<file path="config.mk">
export PLATFORM = asap7
export DESIGN_NAME = vsync_fsm
export DESIGN_NICKNAME = d
export VERILOG_FILES = /design/src/rtl/vsync_fsm.sv
export SDC_FILE = /design/constraint.sdc
export NUM_CORES = 1
export LEC_CHECK = 0
export ABC_AREA = 1
export BUFFER_PORTS_ARGS = -buffer_cell BUFx2_ASAP7_75t_R
export CAP_MARGIN = 20
export CORE_MARGIN = 2
export CORE_UTILIZATION = 31
export CORNER = BC
export DETAILED_ROUTE_END_ITERATION = 8
export PLACE_DENSITY = 0.58
export SLEW_MARGIN = 20
export SYNTH_ARGS = -nofsm -noshare
export SYNTH_HDL_FRONTEND = slang
export SYNTH_SLANG_ARGS = --single-unit
</file>
<file path="constraint.sdc">
# times in ps, capacitances in fF
create_clock -name clk -period 225 [get_ports clk]
set_input_delay 22.5 -clock clk [delete_from_list [all_inputs] [get_ports clk]]
set_output_delay 22.5 -clock clk [all_outputs]
set_load 1 [all_outputs]
</file>
<file path="src/rtl/vsync_fsm.sv">
// rtl/vsync_fsm.sv - vertical timing FSM: VSYNC pulse, porches and pixel row addressing
module vsync_fsm #(
    parameter int PULSE_LINES   = 2,
    parameter int BP_LINES      = 29,
    parameter int ROWS          = 96,
    parameter int LINES_PER_ROW = 5,
    parameter int FP_LINES      = 10
) (
    input  logic       clk,
    input  logic       reset,
    input  logic       line_tick,
    output logic [6:0] VPIXEL,
    output logic       offDisplay_V,
    output logic       VSYNC,
    output logic       frame_done
);

    typedef enum logic [1:0] {
        P_PULSE      = 2'd0,
        Q_BACKPORCH  = 2'd1,
        R_DISPLAY    = 2'd2,
        S_FRONTPORCH = 2'd3
    } state_t;

    localparam logic [8:0] PULSE_LAST = 9'(PULSE_LINES - 1);
    localparam logic [8:0] BP_LAST    = 9'(BP_LINES - 1);
    localparam logic [8:0] FP_LAST    = 9'(FP_LINES - 1);
    localparam logic [2:0] SUB_LAST   = 3'(LINES_PER_ROW - 1);
    localparam logic [6:0] ROW_LAST   = 7'(ROWS - 1);

    state_t     state_q;
    logic [8:0] line_cnt_q;
    logic [2:0] sub_q;
    logic [6:0] vpixel_q;
    logic       frame_done_q;

    always_ff @(posedge clk) begin
        if (reset) begin
            state_q      <= P_PULSE;
            line_cnt_q   <= '0;
            sub_q        <= '0;
            vpixel_q     <= '0;
            frame_done_q <= 1'b0;
        end else begin
            frame_done_q <= 1'b0;
            case (state_q)
                P_PULSE: begin
                    if (line_tick) begin
                        if (line_cnt_q == PULSE_LAST) begin
                            state_q    <= Q_BACKPORCH;
                            line_cnt_q <= '0;
                        end else begin
                            line_cnt_q <= line_cnt_q + 9'd1;
                        end
                    end
                end
                Q_BACKPORCH: begin
                    if (line_tick) begin
                        if (line_cnt_q == BP_LAST) begin
                            state_q    <= R_DISPLAY;
                            line_cnt_q <= '0;
                        end else begin
                            line_cnt_q <= line_cnt_q + 9'd1;
                        end
                    end
                end
                R_DISPLAY: begin
                    // Each pixel row spans LINES_PER_ROW scan lines; the last row exits to the porch.
                    if (line_tick) begin
                        line_cnt_q <= line_cnt_q + 9'd1;
                        if (sub_q == SUB_LAST) begin
                            sub_q <= '0;
                            if (vpixel_q == ROW_LAST) begin
                                state_q    <= S_FRONTPORCH;
                                vpixel_q   <= '0;
                                line_cnt_q <= '0;
                            end else begin
                                vpixel_q <= vpixel_q + 7'd1;
                            end
                        end else begin
                            sub_q <= sub_q + 3'd1;
                        end
                    end
                end
                S_FRONTPORCH: begin
                    if (line_tick) begin
                        if (line_cnt_q == FP_LAST) begin
                            state_q      <= P_PULSE;
                            line_cnt_q   <= '0;
                            frame_done_q <= 1'b1;
                        end else begin
                            line_cnt_q <= line_cnt_q + 9'd1;
                        end
                    end
                end
                default: begin
                    state_q    <= P_PULSE;
                    line_cnt_q <= '0;
                    sub_q      <= '0;
                    vpixel_q   <= '0;
                end
            endcase
        end
    end

    assign VPIXEL       = vpixel_q;
    assign VSYNC        = (state_q != P_PULSE);
    assign offDisplay_V = (state_q != R_DISPLAY);
    assign frame_done   = frame_done_q;

endmodule

</file>
Yosys cells after proc, flatten, opt, wreduce, memory -nomap -nowiden
Index checks and enable logic that the tools add are counted.
{"block": "word_totals", "word_cells": 58, "in_bits": 3, "regBits": 22}
{"block": "op_classes", "reduce_logical": 7, "bitwise_logic": 2, "muxes": 23, "add_sub_neg": 3, "eq_ne": 18}
{"op": "9-bit two-way mux", "n": 9}
{"op": "9-bit case mux with 4 select lines", "n": 1}
{"op": "2-bit inequality test, second input constant", "n": 10}
{"op": "2-bit two-way mux", "n": 9}
{"op": "9-bit by 1-bit adder with 9-bit output, second input constant", "n": 1}
{"op": "9-bit by 1-bit equality test with 1-bit output, second input constant", "n": 1}
{"op": "9-bit by 4-bit equality test with 1-bit output, second input constant", "n": 1}
{"op": "9-bit by 5-bit equality test with 1-bit output, second input constant", "n": 1}
{"op": "9-bit AND reduction", "n": 1}
{"op": "2-bit case mux with 4 select lines", "n": 1}
{"op": "7-bit by 1-bit adder with 7-bit output, second input constant", "n": 1}
{"op": "7-bit equality test, second input constant", "n": 1}
{"op": "7-bit two-way mux", "n": 1}
{"op": "2-bit equality test, second input constant", "n": 2}
{"op": "4-bit AND reduction", "n": 1}
{"op": "3-bit by 1-bit adder with 3-bit output, second input constant", "n": 1}
{"op": "3-bit equality test, second input constant", "n": 1}
{"op": "3-bit two-way mux", "n": 1}
{"op": "3-bit AND reduction", "n": 1}
{"op": "3-bit OR reduction", "n": 1}
{"op": "2-bit by 1-bit equality test with 1-bit output, second input constant", "n": 1}
{"op": "2-bit zero test", "n": 1}
{"op": "1-bit inverter", "n": 2}
{"op": "2-bit AND reduction", "n": 1}
{"op": "2 further kinds", "n": 2}

Longest topological paths before layout
Gate-level depths: netlist of the first run.
{"block": "depth", "word_depth": 5, "mapped_depth": 9, "mapped_depth_nobuf": 9}

Least setup slack after synthesis of the first run
Ideal clock, no wire load.
{"block": "synth_timing", "path_kind": "register -> register", "startpoint": "reg line_cnt_q[0]", "endpoint": "reg line_cnt_q[8]", "arrival_time_ps": 167.5, "n_path_buf": 0, "slack_ps": 44.4, "path_stages_with_launch": 9, "cell_sequence": "DFFHQNx1 -> INVx3 -> NAND2x1 -> NOR2x1 -> NAND2x1 -> OAI21x1 -> NAND3x2 -> OAI21x1 -> AOI21x1"}
{"block": "synth_via", "elab_chain_cells": 5}
{"item": "start: declaration", "line": "32", "rtl": "logic [8:0] line_cnt_q;"}
{"item": "start signal: assignment", "line": "53", "rtl": "line_cnt_q <= line_cnt_q + 9'd1;"}
{"item": "start signal: assignment", "line": "63", "rtl": "line_cnt_q <= line_cnt_q + 9'd1;"}
{"item": "start signal: assignment", "line": "70", "rtl": "line_cnt_q <= line_cnt_q + 9'd1;"}
{"item": "9-bit by 1-bit adder with 9-bit output"}
{"item": "9-bit two-way mux", "line": "73", "rtl": "if (vpixel_q == ROW_LAST) begin"}
{"item": "9-bit two-way mux", "line": "71", "rtl": "if (sub_q == SUB_LAST) begin"}
{"item": "9-bit two-way mux", "line": "69", "rtl": "if (line_tick) begin"}
{"item": "9-bit case mux with 4 select lines *", "line": "46", "rtl": "case (state_q)"}
Mark *: on every way between the ends. The rest lies on a longest branch, timed or not. The select of a mux whose other input is x is not followed.
A chain may end at the register's enable or synchronous reset.

Worst setup path after layout of the first run
{"block": "layout_timing", "startpoint": "reg line_cnt_q[1]", "endpoint": "reg line_cnt_q[8]"}
The elaborated chain is that of the path after synthesis.

==> metrics.txt, run 1 <==
DRT antenna net count=0; Critical Path AT=around 220 ps; total grt overflow=0; post-synthesis xor/xnor area fraction=roughly 5.3%; non-filler cells, final=220; Crit. Startpoint=line_cnt_q[1]$_SDFFE_PP0P_; Post-Route WL=approximately 300 um; ratio of cells with drive above 1 in the final layout=between 20% and 30%; Max H-tree Level=1; area growth from synthesis to layout=13.39%; final core utilization=37.38%; Mapped Cells=roughly 150; worst rel slew slack=roughly 76%; largest net degree at the start of global routing=14; final-report hold violation count=0; mapped cell area=approximately 18 um^2; Syn Area/Cell=around 0.12 um^2; main combinational cell family by area after synthesis=simple AND/OR/NAND/NOR gates; maximum VDD drop=0.002282 V; max frequency=5.067 GHz; minimum clock period=between 150 and 200 ps; Die X=11.68 um; Final Cell Area=between 20 and 25 um^2; port buffer count=12; Reg clk slew, reported paths=between 30 and 40 ps; I/O pin count=13; CTS Buffer Depth=2; Die Y-Extent=about 12 um; Clock Sinks=22; Via density=around 5.5; M4 WL=between 15 and 20 um; uppermost layer routed=M5; Final period util=87.71%; Synth Net Count=approximately 160; GRT Total Usage=2.824%; Sw Share=31.73%; CP Max Fanout=9; first-pass GRT wire length=between 500 and 600 um; pre-CTS setup slack=approximately 32 ps; Initial DRC Count=33; CP Capture Type=flip-flop; P_sw=~91 uW; Comb power frac=roughly a fifth; # setup viols final=0; Max-cap violations=0; setup bufs post-CTS=0; crit-path cells=NAND2x2, NOR2x1, NAND2x1, OAI21x1, NAND3x2, OAI21x1, AOI21x1; adder-cell share of the synthesized area=0%; most common cell type on the critical path=OAI21x1; CP Class=flip-flop to flip-flop; Pint=between 150 and 200 uW; clk_skew=3.708 ps; setup ws final=between 20 and 30 ps; Worst R2R Start=line_cnt_q[1]$_SDFFE_PP0P_; M3 wire length=around 140 um; Pwr per Cell Area=about 14,000 nW/um^2; number of global-route vias before repair=approximately 1,200; hold crit path type=input port to flip-flop; clock root buffer master=BUFx2; sequential share of the synthesized area=between 30% and 40%; post-cts resize count=0; post-synthesis cell type count=25; CTS Hold Bufs=1; CP max-delay cell=DFFHQNx1; Residual DRC=0; Worst Tran Pin Value=roughly 76 ps; Worst R2R Setup Slack=between 20 and 30 ps; vias after detailed routing=around 1,200; final slew viol count=0; Worst Setup EP=line_cnt_q[8]$_SDFFE_PP0P_; Die ar.=between 100 and 150 um^2; GPL Wtd Cong=approximately 0.53; post-synthesis simple-gate area fraction=a little over a third; status=finished, final reports clean; ys flop type=DFFHQNx1; critical path's largest stage delay=61 ps; Compound-Gate Fraction of Synth Area=around 15%; row count=27; RSZ-0062 raised after global routing=false; drt wl/cell=around 1.4 um; worst skew pair latency=approximately 37 ps; placed cell count=215; CTS buffer count=3; r2r endpoint=line_cnt_q[8]$_SDFFE_PP0P_; WL M2=about 130 um; Synth warnings=1; detailed placement HPWL=between 200 and 250 um; Core ar.=between 50 and 60 um^2; Required @ worst endpoint=roughly 250 ps; Initial Util=approximately a third; ys async rst share=0%; Pre-antenna DRT Iters=2; Post-DP Area=just over 20 um^2; R2R cell count=7; static leakage=between 10 and 15 nW; sequential power share=between 50% and 60%; diode count=0; clock power share=between 20% and 30%; setup TNS=0 ps; startpoint types=flip-flop; Final #Nets=170; commonest non-fill, non-tap cells in the layout=INVx1, NOR2x1, DFFHQNx1, NAND2x1, BUFx2; Yosys reg bits=22; TritonCTS clock tree=done
[metrics by stage]
| stage | hold WS (ps) | power, mW |
|---|---|---|
| 6_report | 3.500 | 0.2865 |
| 2_1_floorplan | 17.23 | 0.2180 |
| 3_3_place_gp | 34.04 | 0.2215 |
| 5_1_grt | 2.321 | 0.2940 |
| 3_5_place_dp | 34.44 | 0.2222 |
| 4_1_cts | 3.048 | 0.2886 |
[layer usage]
metal,GRT usage [%],vias to the layer above
M6,0,0
M7,0,-
M1,-,504
M3,5.473,41
M2,6.208,657
M4,1.203,10
M5,0.8140,0
[area by class of cell]
type,count,area (um^2)
timing repair buffer,13,0.9477
clock inverter,1,0.07290
sequential,22,6.415
tap,54,1.575
clock buffer,3,0.2187
inverter,26,1.166
fill,294,34.76
multi-input combinational,101,10.35
[worst min-delay path by stage]
stage | start | to | depth (start not counted)
2_1_floorplan | reset | state_q[0]$_SDFFE_PP0P_ | 1
6_report | reset | state_q[1]$_SDFFE_PP0P_ | 3
3_5_place_dp | reset | state_q[0]$_SDFFE_PP0P_ | 2
3_3_place_gp | reset | state_q[1]$_SDFFE_PP0P_ | 2
4_1_cts | reset | state_q[0]$_SDFFE_PP0P_ | 3
5_1_grt | reset | state_q[1]$_SDFFE_PP0P_ | 3
[power by group through the flow]
stage / Combinational [mW] / Clock, mW / Sequential [mW]
3_3_place_gp: 0.0549 / 0 / 0.167
5_1_grt: 0.0580 / 0.0745 / 0.161
3_5_place_dp: 0.0554 / 0 / 0.167
6_report: 0.0555 / 0.0701 / 0.161
4_1_cts: 0.0559 / 0.0718 / 0.161
2_1_floorplan: 0.0535 / 0 / 0.165
[sequential cells by signal, summed over array words and instances (netlist names)]
name and cells:
line_cnt_q 9, frame_done 1, VPIXEL 7, sub_q 3, state_q 2
[cells in the mapped netlist, drive strengths merged (3+ instances only)]
library cell  instances  share of area, %
INV                  26               6.4
NAND2                22                11
NAND3                 3               3.3
XOR2                  4               3.5
OAI21                10               6.4
NOR2                 25                12
AO21                  6               2.9
DFFHQN               22                35
BUF                   3               2.0
OA21                  4               2.2
AOI21                 4               2.5
AND3                 10               4.8
[critical path, delay by kind of cell (launching register included)]
kind               cells  cell delay (ps)
and+or+nand+nor        4               62
DFF                    1               61
AOI/OAI and AO/OA      3               62
[cells by family after synthesis]
family / after synthesis
simple gates: 69
buf+inv: 29
compound gates: 26
flops: 22
xor+xnor: 6
Note: power is estimated with default switching activity, not from simulation.
==> run 2: changes to the inputs <==
--- a/config.mk
+++ b/config.mk
@@ -5,7 +5,7 @@
 export SDC_FILE = /design/constraint.sdc
 export NUM_CORES = 1
 export LEC_CHECK = 0
-export ABC_AREA = 1
+export ABC_AREA = 0
 export BUFFER_PORTS_ARGS = -buffer_cell BUFx2_ASAP7_75t_R
 export CAP_MARGIN = 20
 export CORE_MARGIN = 2
@@ -13,6 +13,7 @@
 export CORNER = BC
 export DETAILED_ROUTE_END_ITERATION = 8
 export PLACE_DENSITY = 0.58
+export RECOVER_POWER = 25
 export SLEW_MARGIN = 20
 export SYNTH_ARGS = -nofsm -noshare
 export SYNTH_HDL_FRONTEND = slang
==> run 2 against run 1 <==
  * Clock skew shrank 0.59 ps
  * Final cell count down 10%
  * Critical path depth is 2 lower
  * Clock-buffer cell count did not move
  * First-iteration DRC count decreased by 94%
  * Design area is 5.6% lower
  * Synthesized area fell by 7.2%
  * Via count shrank 5.3%
  * Setup slack got worse by 4.7 ps
  * Largest cell class unchanged
==> metrics.txt, run 2 <==
CTS buffer count=3; area leader, netlist=DFFHQNx1; hold path startpoint=reset; largest net degree at the start of global routing=19; Worst R2R Setup Slack=approximately 23 ps; I/O pin count=13; GPL Wtd Cong=around 0.49; vias after detailed routing=around 1,100; Final #Nets=approximately 150; Biggest register=line_cnt_q; mapped cell area=approximately 17 um^2; Pwr per Cell Area=13,330 nW/um^2; Synth warnings=1; clk_skew=3.115 ps; CP Capture Type=flip-flop; TritonCTS clock tree=done; row count=26; minimum clock period=between 200 and 250 ps; commonest non-fill, non-tap cells in the layout=DFFHQNx1, INVx1, BUFx2, NAND2x1; RSZ-0062 raised after global routing=false; sequential share of the synthesized area=a little under two fifths; most common cell after layout, fill and taps aside=DFFHQNx1; worst rel slew slack=between 70% and 80%; Mapped Cells=between 100 and 150; post-synthesis cell type count=32; Worst Tran Pin Value=around 94 ps; Worst R2R Start=line_cnt_q[3]$_SDFFE_PP0P_; Reg clk slew, reported paths=approximately 30 ps; Die Y-Extent=between 10 and 15 um; number of global-route vias before repair=1,150; FILL cells=251; ratio of cells with drive above 1 in the final layout=between 40% and 50%; total grt overflow=0; DRT antenna net count=0; main combinational cell family by area after synthesis=simple AND/OR/NAND/NOR gates; area growth from synthesis to layout=15.28%; ys flop type=DFFHQNx1; Post-Route WL=around 290 um; GRT Total Usage=roughly 2.8%; Via density=between 5 and 6; final-report hold violation count=0; R2R cell count=5; hold endpoint=VPIXEL[6]$_SDFFE_PP0P_; Clock Sinks=22; startpoint types=flip-flop; status=finished, final reports clean; max frequency=4.950 GHz; hold crit path type=input port to flip-flop; ys async rst share=0%; post-synthesis simple-gate area fraction=between 30 and 40%; Compound-Gate Fraction of Synth Area=roughly 13%; setup bufs post-CTS=0; final core utilization=a little under two fifths; hold depth=3; Max H-tree Level=1; port buffer count=12; post-synthesis xor/xnor area fraction=4.807%; Syn Area/Cell=approximately 0.13 um^2; worst skew pair latency=~36 ps; CP Class=flip-flop to flip-flop; clock root buffer master=BUFx2; first-pass GRT wire length=approximately 500 um; max FFs per register=9; post-synth top area share=roughly 38%; drt wl/cell=approximately 1.5 um; final slew viol count=0; Pre-antenna DRT Iters=2; largest cells by area after synthesis=DFFHQNx1, NAND2x1, AND4x2; Initial Util=between 30% and 40%; maximum VDD drop=~0.0027 V; Core ar.=51.55 um^2; Max-cap violations=0; Die ar.=between 100 and 150 um^2; adder-cell share of the synthesized area=0%; # setup viols final=0; most frequent cell after synthesis=DFFHQNx1; setup TNS=0 ps; CP Max Fanout=5; Initial DRC Count=2; CTS Buffer Depth=2; Required @ worst endpoint=roughly 250 ps; Post-synth top cells=DFFHQNx1, INVx1, NAND2x1; static leakage=~12 nW; diode count=0; Residual DRC=0; Synth Net Count=roughly 130; Yosys reg bits=22; Die X=approximately 11 um; Critical Path AT=approximately 230 ps; detailed placement HPWL=222.7 um; Final period util=between 80% and 90%; r2r endpoint=line_cnt_q[8]$_SDFFE_PP0P_
run 2: cell count changes after synthesis, moves of 4 or more:
cell,previous run,this run
NAND2x1,20,10
AND3x2,0,4
OR2x2,2,6
OAI21x1,10,6
AND4x2,1,7
AND3x1,10,3
NOR2x1,25,1
AO21x1,6,1
INVx1,25,18
OR3x1,1,7
run 2: cell type report:
class | count | area, um^2 | share of cell area, %
Clock buffer | 3 | 0.2187 | 1.117
Clock inverter | 1 | 0.07290 | 0.3723
Inverter | 19 | 0.8456 | 4.319
Multi-Input combinational cell | 83 | 9.215 | 47.06
Sequential cell | 22 | 6.415 | 32.76
Tap cell | 52 | 1.516 | 7.744
Timing Repair Buffer | 17 | 1.298 | 6.627
run 2: stage by stage:
stage	cell area (um^2)	hold slack, ps	setup slack [ps]	instances	power, mW
floorplan	16.99	32.35	24.60	129	0.1916
global placement	19.22	37.84	26.48	192	0.1952
detailed placement	19.22	38.04	23.19	192	0.1952
CTS	19.58	6.916	23.74	197	0.2628
global route	19.58	7.669	19.06	197	0.2679
finish	19.58	7.498	22.99	197	0.2610
run 2: critical path, cell delays in order, from the launching register on:
cell and delay [ps]:
DFFHQNx1 50, OR3x1 26, OR5x1 44, OR3x1 28, XOR2x2 26, AND3x2 20
run 2: where the power goes:
part / internal, mW / switching (mW)
registers: 0.151 / 0.00431
logic: 0.0143 / 0.0195
clock network: 0.0209 / 0.0506
run 2: cell families (layout without fill, tap and decap cells):
kind of cell / Yosys count / count (layout)
AOI/OAI and AO/OA: 19 / 19
xor gates and xnor gates: 5 / 5
buffers and inverters: 24 / 40
DFF: 22 / 22
and+or+nand+nor: 59 / 59
run 2: worst max-delay path by stage:
stage                                from                    endpoint  slack [ps]  cells past startpoint
5_1_grt        line_cnt_q[3]$_SDFFE_PP0P_  line_cnt_q[8]$_SDFFE_PP0P_          19                      5
2_1_floorplan  line_cnt_q[2]$_SDFFE_PP0P_  line_cnt_q[8]$_SDFFE_PP0P_          25                      5
3_5_place_dp   line_cnt_q[3]$_SDFFE_PP0P_  line_cnt_q[8]$_SDFFE_PP0P_          23                      5
6_report       line_cnt_q[3]$_SDFFE_PP0P_  line_cnt_q[8]$_SDFFE_PP0P_          23                      5
3_3_place_gp   line_cnt_q[3]$_SDFFE_PP0P_  line_cnt_q[8]$_SDFFE_PP0P_          26                      5
4_1_cts        line_cnt_q[3]$_SDFFE_PP0P_  line_cnt_q[8]$_SDFFE_PP0P_          24                      5
run 2: metal layers:
| layer | vias up | share of wire, % | GRT usage (%) | wire length (um) |
|---|---|---|---|---|
| M6 | 0 | 0 | 0 | 0 |
| M5 | 0 | 4.2 | 1.409 | 12 |
| M7 | - | 0 | 0 | 0 |
| M2 | 611 | 41 | 5.964 | 119 |
| M3 | 43 | 50 | 5.724 | 145 |
| M1 | 481 | - | - | - |
| M4 | 13 | 4.2 | 0.5672 | 12 |
run 2: what timing repair did:
item,CTS,global route
gates resized for setup,0,0
hold endpoints to repair,2,0
hold buffers,1,0
==> run 3: changes to the inputs <==
--- a/config.mk
+++ b/config.mk
@@ -8,11 +8,13 @@
 export ABC_AREA = 0
 export BUFFER_PORTS_ARGS = -buffer_cell BUFx2_ASAP7_75t_R
 export CAP_MARGIN = 20
+export CELL_PAD_IN_SITES_DETAIL_PLACEMENT = 1
+export CELL_PAD_IN_SITES_GLOBAL_PLACEMENT = 2
 export CORE_MARGIN = 2
 export CORE_UTILIZATION = 31
 export CORNER = BC
 export DETAILED_ROUTE_END_ITERATION = 8
-export PLACE_DENSITY = 0.58
+export PLACE_DENSITY = 0.76
 export RECOVER_POWER = 25
 export SLEW_MARGIN = 20
 export SYNTH_ARGS = -nofsm -noshare
==> run 3 against run 2 <==
  * First-iteration DRC count rose to 22 times the previous value
  * Final cell count stayed put
  * Routed wire length increased by 10%
  * Total power increased by 2.3%
  * Fmax decreased by 1.2%
  * Clock power rose by 8.0%
  * Combinational power grew 2%
  * Sequential share of layout area about the same
  * Largest cell class unchanged
==> metrics.txt, run 3 (synthesis results as in run 2) <==
first-pass GRT wire length=approximately 530 um; CTS Buffer Depth=2; Die Y-Extent=approximately 11 um; clock power share=slightly below 30%; minimum clock period=between 200 and 250 ps; final core utilization=between 30% and 40%; Pre-antenna DRT Iters=4; I/O pin count=13; Worst Tran Pin Value=95.90 ps; Comb power frac=between 10% and 20%; Final period util=90.84%; Die X=11.40 um; Initial DRC Count=between 40 and 50; GPL Wtd Cong=around 0.56; status=finished, final reports clean; diode count=0; P_sw=between 70 and 80 uW; startpoint types=flip-flop; row count=26; R2R cell count=5; clk_skew=slightly above 3 ps; DRT antenna net count=0; final-report hold violation count=0; Post-DP Area=just under 20 um^2; worst hold margin=between 8 and 9 ps; detailed placement HPWL=between 200 and 250 um; Final Cell Area=19.61 um^2; max frequency=4.893 GHz; ratio of cells with drive above 1 in the final layout=between 30% and 40%; commonest non-fill, non-tap cells in the layout=DFFHQNx1, INVx1, BUFx2, NAND2x1; Max H-tree Level=1; Initial Util=32.95%; Required @ worst endpoint=253 ps; CP Max Fanout=5; Sw Share=27.17%; hold depth=3; max FFs per register=9; TritonCTS clock tree=done; setup TNS=0 ps; maximum VDD drop=0.003586 V; area growth from synthesis to layout=15.45%; clock root buffer master=BUFx2; GRT Total Usage=2.976%; static leakage=about 12 nW; final slew viol count=0; Via density=slightly below 6; Core ar.=51.55 um^2; vias after detailed routing=roughly 1,200; Clock Sinks=22; Residual DRC=0; hold crit path type=input port to flip-flop; number of global-route vias before repair=between 1,000 and 1,500; Post-Route WL=between 300 and 400 um; Critical Path AT=232 ps; sequential power share=58.1%; Biggest register=line_cnt_q; Reg clk slew, reported paths=roughly 30 ps; largest net degree at the start of global routing=19; most common cell after layout, fill and taps aside=DFFHQNx1; RSZ-0062 raised after global routing=false; Final #Nets=149; Die ar.=approximately 130 um^2; CTS buffer count=3; Max-cap violations=0; CP Class=flip-flop to flip-flop; # setup viols final=0; CP Capture Type=flip-flop; total grt overflow=0; Pwr per Cell Area=13,610 nW/um^2; worst skew pair latency=about 36 ps; port buffer count=12; worst rel slew slack=between 70% and 80%; Pint=~190 uW; drt wl/cell=1.619 um
run 3: changes by cell type in the layout (fill, tap and decap cells not counted):
cell,delta
BUFx4f,+1
INVx1,+1
INVx2,-1
INVx3,-1
run 3: worst max-delay path, cell delays in order, from the launching register on:
cell and delay, ps:
DFFHQNx1 51, OR3x1 27, OR5x1 44, OR3x1 28, XOR2x2 26, AND3x2 20
run 3: metal layers:
| metal | vias up | share of wire [%] | GRT usage, % | routed length [um] |
|---|---|---|---|---|
| M1 | 482 | - | - | - |
| M2 | 644 | 45 | 6.724 | 145 |
| M3 | 40 | 47 | 5.701 | 149 |
| M4 | 7 | 6.6 | 1.612 | 21 |
| M5 | 0 | 0.94 | 0.3676 | 3 |
| M6 | 0 | 0 | 0 | 0 |
| M7 | - | 0 | 0 | 0 |
run 3: area by class of cell:
cell class	count	area (um^2)
repair buffers	17	1.298
multi-input cells	83	9.215
inverters	19	0.8311
flip-flops and latches	22	6.415
fillers	311	31.94
clock buffers	4	0.3353
well taps	52	1.516
run 3: path summary, 6_finish.rpt:
kind | slack (ps) | start | endpoint
hold reg to reg | 50 | VPIXEL[5]$_SDFFE_PP0P_ | VPIXEL[6]$_SDFFE_PP0P_
hold / removal | 8 | reset | VPIXEL[5]$_SDFFE_PP0P_
setup / recovery | 21 | line_cnt_q[3]$_SDFFE_PP0P_ | line_cnt_q[8]$_SDFFE_PP0P_
setup reg to reg | 21 | line_cnt_q[3]$_SDFFE_PP0P_ | line_cnt_q[8]$_SDFFE_PP0P_
run 3: what timing repair did:
item,CTS,global route
hold buffers,1,0
setup buffers,0,0
resized for setup,0,0
hold endpoints to repair,2,0
endpoints found under the setup margin,0,0
run 3: per-stage QoR:
stage | worst slack, ps | cells | total power [mW]
global route | 17.43 | 197 | 0.2745
finish | 20.61 | 197 | 0.2669
CTS | 20.79 | 197 | 0.2694
floorplan | 24.60 | 129 | 0.1916
detailed placement | 21.84 | 192 | 0.1959
global placement | 25.32 | 192 | 0.1951
run 3: power groups by stage:
| stage | sequential (mW) | clock [mW] | combinational, mW |
|---|---|---|---|
| 2_1_floorplan | 0.161 | 0 | 0.0308 |
| 3_3_place_gp | 0.161 | 0 | 0.0338 |
| 6_report | 0.155 | 0.0772 | 0.0345 |
| 3_5_place_dp | 0.161 | 0 | 0.0345 |
| 4_1_cts | 0.155 | 0.0789 | 0.0350 |
| 5_1_grt | 0.156 | 0.0823 | 0.0366 |
